[src/rtl/cmp_sweep_pkg.sv]
// Shared types and sizes for the 2-bit comparator sweep controller.
package cmp_sweep_pkg;

  localparam int unsigned NUM_VEC = 16;
  localparam int unsigned CNT_W   = 5;
  localparam int unsigned IDX_W   = 4;
  localparam int unsigned HOLD_W  = 4;

  typedef enum logic [1:0] {
    StIdle,
    StHold,
    StSample,
    StFinish
  } state_e;

endpackage

[src/rtl/cmp2_ref.sv]
// Golden 2-bit magnitude compare: operand A is idx[3:2], operand B is idx[1:0].
module cmp2_ref
  import cmp_sweep_pkg::*;
(
  input  logic [IDX_W-1:0] idx_i,
  output logic [2:0]       exp_o
);

  logic [1:0] op_a;
  logic [1:0] op_b;

  assign op_a  = idx_i[3:2];
  assign op_b  = idx_i[1:0];
  // {gt, eq, lt}
  assign exp_o = {op_a > op_b, op_a == op_b, op_a < op_b};

endmodule

[src/rtl/cmp_sweep_ctrl.sv]
// Sweeps all 16 operand pairs through an external 2-bit comparator and tallies its results.
// Define CMP_SWEEP_STOP_ON_ERR_EN to end the sweep at the first mismatching vector.
module cmp_sweep_ctrl
  import cmp_sweep_pkg::*;
#(
  parameter int unsigned SETTLE = 1
) (
  input  logic       clk,
  input  logic       rst_n,
  input  logic       start,
  output logic       a,
  output logic       b,
  output logic       c,
  output logic       d,
  input  logic       f1,
  input  logic       f2,
  input  logic       f3,
  output logic       busy,
  output logic       done,
  output logic [4:0] gt_cnt,
  output logic [4:0] eq_cnt,
  output logic [4:0] lt_cnt,
  output logic [4:0] err_cnt,
  output logic       err,
  output logic [3:0] fail_idx
);

  state_e              state_q;
  logic [IDX_W-1:0]    idx_q;
  logic [IDX_W-1:0]    vec_q;
  logic [HOLD_W-1:0]   hold_q;
  logic                busy_q;
  logic                done_q;
  logic [CNT_W-1:0]    gt_cnt_q;
  logic [CNT_W-1:0]    eq_cnt_q;
  logic [CNT_W-1:0]    lt_cnt_q;
  logic [CNT_W-1:0]    err_cnt_q;
  logic                err_q;
  logic [IDX_W-1:0]    fail_idx_q;

  logic [2:0] exp_res;
  logic       mismatch;
  logic       stop_on_err;
  logic       last_vec;

  cmp2_ref u_cmp2_ref (
    .idx_i (idx_q),
    .exp_o (exp_res)
  );

  assign mismatch = ({f1, f2, f3} != exp_res);
  assign last_vec = (idx_q == IDX_W'(NUM_VEC - 1));

`ifdef CMP_SWEEP_STOP_ON_ERR_EN
  assign stop_on_err = mismatch;
`else
  assign stop_on_err = 1'b0;
`endif

  always_ff @(posedge clk or negedge rst_n) begin
    if (!rst_n) begin
      state_q    <= StIdle;
      idx_q      <= '0;
      vec_q      <= '0;
      hold_q     <= '0;
      busy_q     <= 1'b0;
      done_q     <= 1'b0;
      gt_cnt_q   <= '0;
      eq_cnt_q   <= '0;
      lt_cnt_q   <= '0;
      err_cnt_q  <= '0;
      err_q      <= 1'b0;
      fail_idx_q <= '0;
    end else begin
      done_q <= 1'b0;
      unique case (state_q)
        StIdle: begin
          if (start) begin
            state_q    <= StHold;
            idx_q      <= '0;
            vec_q      <= '0;
            hold_q     <= HOLD_W'(SETTLE);
            busy_q     <= 1'b1;
            gt_cnt_q   <= '0;
            eq_cnt_q   <= '0;
            lt_cnt_q   <= '0;
            err_cnt_q  <= '0;
            err_q      <= 1'b0;
            fail_idx_q <= '0;
          end
        end
        StHold: begin
          if (hold_q == HOLD_W'(1)) begin
            state_q <= StSample;
          end else begin
            hold_q <= hold_q - 1'b1;
          end
        end
        StSample: begin
          gt_cnt_q <= gt_cnt_q + CNT_W'(f1);
          eq_cnt_q <= eq_cnt_q + CNT_W'(f2);
          lt_cnt_q <= lt_cnt_q + CNT_W'(f3);
          if (mismatch) begin
            err_cnt_q <= err_cnt_q + 1'b1;
            err_q     <= 1'b1;
            // err_q is still low only for the first mismatch of this sweep
            if (!err_q) begin
              fail_idx_q <= idx_q;
            end
          end
          if (last_vec || stop_on_err) begin
            state_q <= StFinish;
            busy_q  <= 1'b0;
            done_q  <= 1'b1;
            vec_q   <= '0;
          end else begin
            state_q <= StHold;
            idx_q   <= idx_q + 1'b1;
            vec_q   <= idx_q + 1'b1;
            hold_q  <= HOLD_W'(SETTLE);
          end
        end
        StFinish: begin
          state_q <= StIdle;
        end
        default: begin
          state_q <= StIdle;
        end
      endcase
    end
  end

  assign {a, b, c, d} = vec_q;
  assign busy         = busy_q;
  assign done         = done_q;
  assign gt_cnt       = gt_cnt_q;
  assign eq_cnt       = eq_cnt_q;
  assign lt_cnt       = lt_cnt_q;
  assign err_cnt      = err_cnt_q;
  assign err          = err_q;
  assign fail_idx     = fail_idx_q;

endmodule

[config.mk]
export PLATFORM = asap7
export DESIGN_NAME = cmp_sweep_ctrl
export DESIGN_NICKNAME = d
export VERILOG_FILES = /design/src/rtl/cmp_sweep_pkg.sv /design/src/rtl/cmp2_ref.sv /design/src/rtl/cmp_sweep_ctrl.sv
export SDC_FILE = /design/constraint.sdc
export NUM_CORES = 1
export LEC_CHECK = 0
export ABC_AREA = 1
export BUFFER_PORTS_ARGS = -buffer_cell BUFx2_ASAP7_75t_R
export CORE_ASPECT_RATIO = 1.25
export CORE_MARGIN = 1.5
export CORE_UTILIZATION = 30
export CORNER = BC
export CTS_BUF_LIST = BUFx8_ASAP7_75t_R
export DETAILED_ROUTE_END_ITERATION = 10
export PLACE_DENSITY_LB_ADDON = 0.25
export SLEW_MARGIN = 20
export SYNTH_ARGS = -nofsm -noshare
export SYNTH_HDL_FRONTEND = slang
export SYNTH_SLANG_ARGS = --single-unit
[constraint.sdc]
# times in ps, capacitances in fF
create_clock -name clk -period 230 [get_ports clk]
set_clock_uncertainty 20 [all_clocks]
set_input_delay 0 -clock clk [delete_from_list [all_inputs] [get_ports clk]]
set_output_delay 0 -clock clk [all_outputs]
set_load 1 [all_outputs]
Yosys cells after proc, flatten, opt, wreduce, memory -nomap -nowiden
Index checks and enable logic that the tools add are counted.
{"block": "totals", "output_inout_bits": 31, "register_bits": 41, "in_bits": 6}
{"block": "classes", "muxes": 30, "n_reduce_logical": 10, "n_lt_le_gt_ge": 2, "addsub": 6, "n_eq_ne": 14}
{"cell": "$pmux 5 s2", "count": 4}
{"cell": "$mux 4", "count": 8}
{"cell": "$pmux 4 s2", "count": 3}
{"cell": "$add 5x1->5", "count": 3}
{"cell": "$ne 2x2->1 const B", "count": 7}
{"cell": "$pmux 4 s3", "count": 1}
{"cell": "$mux 5", "count": 2}
{"cell": "$reduce_and 3->1", "count": 3}
{"cell": "$pmux 2 s4", "count": 1}
{"cell": "$reduce_and 4->1", "count": 2}
{"cell": "$mux 1", "count": 6}
{"cell": "$mux 2", "count": 3}
{"cell": "$add 5x1->5 const B", "count": 1}
{"cell": "$add 4x1->4 const B", "count": 1}
{"cell": "$eq 2x2->1 const B", "count": 2}
{"cell": "$eq 4x1->1 const B", "count": 1}
{"cell": "$eq 4x4->1 const B", "count": 1}
{"cell": "$pmux 1 s2", "count": 2}
{"cell": "$reduce_and 2->1", "count": 2}
{"cell": "$sub 4x1->4 const B", "count": 1}
{"cell": "$ne 3x3->1", "count": 1}
{"cell": "$reduce_bool 3->1", "count": 1}
{"cell": "$eq 2x1->1 const B", "count": 1}
{"cell": "$eq 2x2->1", "count": 1}
{"cell": "4 further kinds", "count": 4}

Depth between registers and ports, before layout
Gate-level depths: netlist (run 1).
{"block": "logic_depth", "word_depth": 4, "depth_mapped": 9, "mapped_depth_nobuf": 9}

Cells and area by module
A second synthesis (run 1) with hierarchy kept.
{"block": "hier_totals", "cells_unflattened": 250, "area_unflattened_um2": 34.059}
{"mod": "cmp_sweep_ctrl", "area_per_inst_um2": 32.965, "seq_area_each_um2": 15.542, "cells_each": 238, "instances": 1}
{"mod": "cmp2_ref", "area_per_inst_um2": 1.094, "seq_area_each_um2": 0.000, "cells_each": 12, "instances": 1}

Worst setup path before layout (run 1)
Ideal clock, no wire load.
{"block": "synth_timing", "path_type": "flip-flop to flip-flop", "startpoint": "register idx_q[1]", "endpoint": "register fail_idx_q[0], in the netlist fail_idx[0]", "n_path_buf": 0, "path_stages_with_launch": 9, "setup_ps": 15.0, "setup_slack_ps": 14.3, "period_less_slack_ps": 215.7, "arrival_ps": 180.7, "required_time_ps": 195.0, "cell_sequence": "DFFASRHQNx1 > INVx5 > NOR2x2 > AOI21x1 > XOR2x2 > NAND2x1 > OAI21x1 > OAI21x1 > NAND2x2"}
{"block": "synth_via", "elab_chain_len": 4, "elab_cells_between_ends": 6, "cone_classes": "2 x order compare; 3 x eq/ne; 1 x reduce/logical"}
{"element": "start, declared", "line_no": "cmp_sweep_ctrl.sv:29", "rtl": "logic [IDX_W-1:0] idx_q;"}
{"element": "start signal, assigned", "line_no": "cmp_sweep_ctrl.sv:118", "rtl": "idx_q <= idx_q + 1'b1;"}
{"element": "$lt 2x2->1 (tied with other cells)", "line_no": "cmp2_ref.sv:15", "rtl": "assign exp_o = {op_a > op_b, op_a == op_b, op_a < op_b};"}
{"element": "$ne 3x3->1 *", "line_no": "cmp_sweep_ctrl.sv:51", "rtl": "assign mismatch = ({f1, f2, f3} != exp_res);"}
{"element": "$ne 2x2->1 (no source line) *"}
{"element": "$reduce_and 4->1 (no source line) *"}
{"element": "end signal, assigned", "line_no": "cmp_sweep_ctrl.sv:108", "rtl": "fail_idx_q <= idx_q;"}
{"element": "end, declared", "line_no": "cmp_sweep_ctrl.sv:39", "rtl": "logic [IDX_W-1:0] fail_idx_q;"}
Every way passes the cells marked *; elsewhere a longest branch is shown, timed or not.
A chain may end at the register's enable or synchronous reset.

Final worst setup path (run 1)
{"block": "layout_timing", "startpoint": "register idx_q[3]", "endpoint": "register err_cnt_q[4], in the netlist err_cnt[4]"}
{"block": "layout_via", "elab_chain_len": 4, "elab_cells_between_ends": 6, "cone_classes": "2 x order compare; 3 x eq/ne; 1 x reduce/logical"}
{"element": "$lt 2x2->1 (tied with other cells)", "line_no": "cmp2_ref.sv:15"}
{"element": "$ne 3x3->1 *", "line_no": "cmp_sweep_ctrl.sv:51"}
{"element": "$ne 2x2->1 (no source line) *"}
{"element": "$reduce_and 3->1 (no source line) *"}
{"element": "end signal, assigned", "line_no": "cmp_sweep_ctrl.sv:104", "rtl": "err_cnt_q <= err_cnt_q + 1'b1;"}
{"element": "end, declared", "line_no": "cmp_sweep_ctrl.sv:37", "rtl": "logic [CNT_W-1:0] err_cnt_q;"}
Marks and branches as above.

==> metrics.txt, run 1 <==
status=finished with violations; failing checks=hold timing; Reg area=~16 sq um; routed vias/inst=~5.3; die span in y=approximately 15 um; worst reg2reg startpoint=idx_q[3]$_DFFE_PN0P_; Final #Nets=between 300 and 400; sequential area share after synthesis=0.4585; crit path max fanout=6; synth unique cells=30; total grt overflow=0; Clock Path Buffers=2; clock-pin slew on the worst setup and hold paths=roughly 15 ps; non-filler instance count after layout=~430; worst skew pair latency=roughly 38 ps; H-tree depth=2; worst path arrival time=approximately 220 ps; fin crit period=between 200 and 250 ps; Detailed Route Iter0 Violations=between 40 and 50; CP required=about 230 ps; Least-Margin Pin Slew=138.6 ps; DRC viols=0; Final Hold Viols=1; CTS Root Cell=BUFx8; Setup CP Type=reg -> reg; area delta synth->final=27.70%; final setup fails=0; vias in the first global route=around 2100; Power Density=28560 nW/um^2; Mapped Area=around 34 sq um; # port buffers=36; fraction of layout cells with a size suffix above 1=0.3000; Die W=12.51 um; Gate Count Post-Synth=about 240; startpoint types=flip-flop; Total Neg Setup Slack=0 ps; die area=~190 sq um; Total GRT Usage=0.04334; area of the multi-input gates=about 15 sq um; drt first pass iters=3; FILL cells=between 500 and 600; Slew HR=0.5668; largest net degree at the start of global routing=42; endpoint type of the worst setup path=flip-flop; CTS Sinks=41; Cells after DPL=between 400 and 500; Row Count=43; hold_sp=f2; GP Congestion=between 0.5 and 0.6; crit path from=idx_q[3]$_DFFE_PN0P_; core area=between 100 and 150 sq um; Starting Density=0.3090; Resize count post-CTS=0; RSZ-0062 raised after global routing=no; max_cap viols=0; count of inserted antenna diode cells=0; Pleak=around 0.022 uW; max-slew violation count=0; vias=between 2000 and 2500; CTS Buf Count=5; min-delay worst type=in -> reg; DR WL/cell=around 1.5 um; post-DP HPWL=494.7 um; VDD IR max=just under 8 mV; fin util=0.3946; CTS tree=built; final wirelength=around 640 um; Ys Warns=1; Final ANT Viol Nets=0; WHS=-0.03276 ps; wire length of the first global-routing pass=between 1 and 1.5 mm; FMAX=4569 MHz; I/O pin count=37; Yosys reg bits=roughly 40; Syn Area/Cell=about 0.14 sq um; period utilization=0.9515
registers in the layout, indices dropped and copies added (netlist names), 2 cells and up:
name	flops
state_q	2
fail_idx	4
vec_q	4
err_cnt	5
hold_q	4
idx_q	4
eq_cnt	5
gt_cnt	5
lt_cnt	5
final timing paths:
kind                       depth (start not counted)  slack [ps]                endpoint
min in group asynchronous                          4         0.9   eq_cnt[4]$_DFFE_PN0P_
min                                                5       -0.03   eq_cnt[1]$_DFFE_PN0P_
max in group asynchronous                          4         158          done$_DFF_PN0_
min reg2reg                                        1          19    vec_q[2]$_DFFE_PN0P_
max                                                9          11  err_cnt[4]$_DFFE_PN0P_
max reg2reg                                        9          11  err_cnt[4]$_DFFE_PN0P_
report_power, final:
| group | total, uW | switching (uW) | internal [uW] |
|---|---|---|---|
| combinational | 672 | 380 | 292 |
| sequential | 363 | 56.0 | 307 |
| clock | 201 | 97.1 | 104 |
| total | 1240 | 533 | 703 |
kinds of logic (layout without fill, tap and decap cells):
group / after synthesis / after routing / synth area share
buffers and inverters: 60 / 121 / 0.08817
other: 1 / 41 / 0.001290
xor gates and xnor gates: 13 / 13 / 0.06194
AOI/OAI and AO/OA: 66 / 66 / 0.2133
DFF: 41 / 41 / 0.4585
and+or+nand+nor: 58 / 58 / 0.1768
metrics by stage:
step | worst slack (ps) | power (uW) | instance area (sq um)
final | 11.16 | 1236 | 43.29
after global routing | 3.182 | 1290 | 43.29
after CTS | 3.203 | 1246 | 43.14
after detailed placement | 0.9621 | 1034 | 41.12
after global placement | 2.961 | 1030 | 41.12
after floorplan | 14.32 | 902.4 | 35.65
critical path, cell delays in order (launching register included):
cell and delay [ps]:
DFFASRHQNx1 43, BUFx6f 18, INVx3 10, NAND2x1 11, NAND2x1 15, OAI21x1 12
AOI21x1 13, AOI21x1 22, BUFx3 26, OAI22x1 12
Yosys cell counts, drive strengths merged:
library cell / instances / area [sq um]
AND2: 3 / 0.2624
AND3: 18 / 1.575
AND4: 1 / 0.1021
AO21: 21 / 1.866
AO32: 9 / 1.050
AOI21: 7 / 0.8165
AOI22: 1 / 0.1458
BUF: 5 / 0.4520
DFFASRHQN: 41 / 15.54
INV: 55 / 2.537
NAND2: 17 / 1.895
NAND3: 5 / 0.8019
NOR2: 12 / 1.108
NOR3: 1 / 0.1604
OA21: 6 / 0.6124
OAI21: 16 / 1.866
OAI22: 6 / 0.8748
OR2: 1 / 0.08748
TIEHI: 1 / 0.04374
XNOR2: 4 / 0.6415
XOR2: 9 / 1.458
timing repair:
action	CTS	global route
hold endpoints to repair	67	0
setup buffers	1	1
endpoints found under the setup margin	5	5
hold buffers	11	0
per-layer routing:
layer | routed length [um] | global-route usage
M7 | 0 | 0
M6 | 0 | 0
M5 | 21 | 0.01645
M4 | 32 | 0.01248
M3 | 330 | 0.08898
M2 | 257 | 0.09275
layout make-up:
cell class / count / share of cell area
flip-flops and latches: 41 / 0.3590
clock inverters: 3 / 0.004715
multi-input cells: 137 / 0.3540
clock buffers: 5 / 0.02021
tie cells: 41 / 0.04143
repair buffers: 58 / 0.1041
well taps: 86 / 0.05793
inverters: 55 / 0.05861
placed cells by master, fill, tap and decap left out, types with 7 or more instances in the layout:
cell / instances
AND3x1: 18
AO21x1: 19
AO32x1: 9
AOI21x1: 7
BUFx2: 47
BUFx3: 9
DFFASRHQNx1: 41
INVx1: 51
NAND2x1: 10
NAND2x2: 7
NOR2x1: 11
OAI21x1: 16
TIEHIx1: 41
XOR2x2: 8
Note: power is estimated with default switching activity, not from simulation.
==> inputs of run 2 (changes only) <==
RECOVER_POWER = 100   (was unset)
==> run 2 against run 1 <==
The flow still finishes with violations (hold timing). Via count about the same. Cell count unchanged. Combinational power is 0.7% lower. Sequential power hardly changed. Sequential share of layout area rose by 0.061 points. Routed wire length stayed put. Critical endpoint unchanged. Worst setup slack worse by 1.1 ps. Count of clock-buffer cells in the layout is the same. Die area unchanged.
==> metrics.txt, run 2 (synthesis results as in run 1) <==
final wirelength=642 um (unchanged); Detailed Route Iter0 Violations=46 (+2.2%); worst skew pair latency=38 ps (about the same); clock-pin slew on the worst setup and hold paths=15 ps (about the same); die area=186.2 sq um (unchanged); min-delay worst type=in -> reg; max-slew violation count=0 (unchanged); power share of the combinational group=0.542 (-0.002); worst slack, placed=0.9621 ps (unchanged); fin util=0.3939 (-0.0006640); Final #Nets=345 (unchanged); Clk pwr share=0.164 (about the same); RSZ-0062 raised after global routing=no; Resize count post-CTS=0 (unchanged); status=finished with violations; DRC viols=0 (unchanged); # port buffers=36 (unchanged); Power Density=28480 nW/um^2 (-0.26%); fraction of layout cells with a size suffix above 1=0.2971 (-0.002941); switch share=0.4326 (+0.001574); worst path arrival time=222 ps (about the same); Starting Density=0.3090 (unchanged); count of inserted antenna diode cells=0 (unchanged); wire length of the first global-routing pass=1.039 mm (unchanged); I/O pin count=37 (unchanged); vias in the first global route=2141 (unchanged); largest net degree at the start of global routing=42 (unchanged); CTS Buf Count=5 (unchanged); Final ANT Viol Nets=0 (unchanged); GP Congestion=0.5059 (unchanged); period utilization=0.9561 (+0.004577); max_cap viols=0 (unchanged); Row Count=43 (unchanged); WHS=-0.03771 ps (-0.004954 ps); vias=2272 (-0.088%); area delta synth->final=27.49%; failing checks=hold timing; Pleak=0.02153 uW (-0.73%); Net Sw Power=532.5 uW (about the same); core area=109.7 sq um (unchanged); die span in y=14.88 um (unchanged); crit path max fanout=5 (-1); Slew HR=0.5671 (about the same); H-tree depth=2 (unchanged); startpoint types=flip-flop; CTS Root Cell=BUFx8; final setup fails=0 (unchanged); Internal=698.5 uW (-0.70%); Total Neg Setup Slack=0 ps (unchanged); Total GRT Usage=0.04334 (unchanged); worst setup slack after layout=10.10 ps (-1.053 ps); Final Hold Viols=1 (unchanged); Flop pwr share=0.295 (+0.002); VDD IR max=7.712 mV (-0.78%); CP required=232 ps (about the same); FMAX=4548 MHz (-0.48%); Setup CP Type=reg -> reg; endpoint type of the worst setup path=flip-flop; CTS tree=built; Die W=12.51 um (unchanged); Clock Path Buffers=2 (unchanged); fin crit period=219.9 ps (+1.053 ps); total grt overflow=0 (unchanged); post-DP HPWL=494.7 um (unchanged); most frequent cells in the layout=51 x INVx1, 51 x BUFx2, 41 x DFFASRHQNx1, 41 x TIEHIx1, 20 x AO21x1; drt first pass iters=3 (unchanged); CTS Sinks=41 (unchanged); DR WL/cell=1.507 um (unchanged); routed vias/inst=5.333 (about the same); Least-Margin Pin Slew=138.5 ps (-0.07698 ps)
## run 2: cell count changes in the layout (fill, tap and decap cells not counted)
cell / delta
AO21x2: -1
BUFx2: +4
AO21x1: +1
BUFx3: -4
## run 2: path summary, 6_finish.rpt
path	from	to	slack [ps]	cells after the start
worst min-delay path	f2	eq_cnt[1]$_DFFE_PN0P_	-0.04	5
worst min register to register	vec_q[2]$_DFFE_PN0P_	vec_q[2]$_DFFE_PN0P_	19	1
worst max register to register	idx_q[1]$_DFFE_PN0P_	err_cnt[4]$_DFFE_PN0P_	10	8
max in group asynchronous	rst_n	done$_DFF_PN0_	158	4
worst max-delay path	idx_q[1]$_DFFE_PN0P_	err_cnt[4]$_DFFE_PN0P_	10	8
min in group asynchronous	rst_n	eq_cnt[4]$_DFFE_PN0P_	0.9	4
## run 2: area by class of cell
cell class,instances,area [sq um]
Clock buffer,5,0.8748
Clock inverter,3,0.2041
Fill cell,578,66.50
Inverter,55,2.537
Multi-Input combinational cell,137,15.31
Sequential cell,41,15.54
Tap cell,86,2.508
Tie cell,41,1.793
Timing Repair Buffer,58,4.447
## run 2: stage by stage
stage | cell area, sq um | power (uW) | hold slack (ps) | instances
6_report | 43.22 | 1231 | -0.03771 | 426
4_1_cts | 43.14 | 1246 | 0.5250 | 425
3_3_place_gp | 41.12 | 1030 | 9.524 | 405
3_5_place_dp | 41.12 | 1034 | 9.724 | 405
2_1_floorplan | 35.65 | 902.4 | -36.90 | 279
5_1_grt | 43.22 | 1285 | 2.248 | 426
## run 2: layer usage
layer,global-route usage,vias up,routed length [um]
M1,-,930,-
M2,0.09275,1245,256
M3,0.08898,71,330
M4,0.01248,26,33
M5,0.01645,0,21
M6,0,0,0
M7,0,-,0
## run 2: timing repair
item | CTS | global route
cloned | 0 | 0
hold buffers | 11 | 0
setup endpoints to repair | 5 | 5
hold endpoints to repair | 67 | 0
setup buffers | 1 | 1
## run 2: worst max-delay path, stage by stage, from the launching register on
cell and delay [ps]:
DFFASRHQNx1 52, BUFx2 23, NAND2x1 11, NAND2x1 15, OAI21x1 12, AOI21x1 13, AOI21x1 22, BUFx3 26
OAI22x1 12
## run 2: power by group through the flow
stage / registers (uW) / clock network, uW / logic (uW)
3_3_place_gp: 376 / 0 / 654
6_report: 363 / 201 / 667
2_1_floorplan: 381 / 0 / 521
4_1_cts: 368 / 207 / 671
3_5_place_dp: 376 / 0 / 657
5_1_grt: 367 / 213 / 705
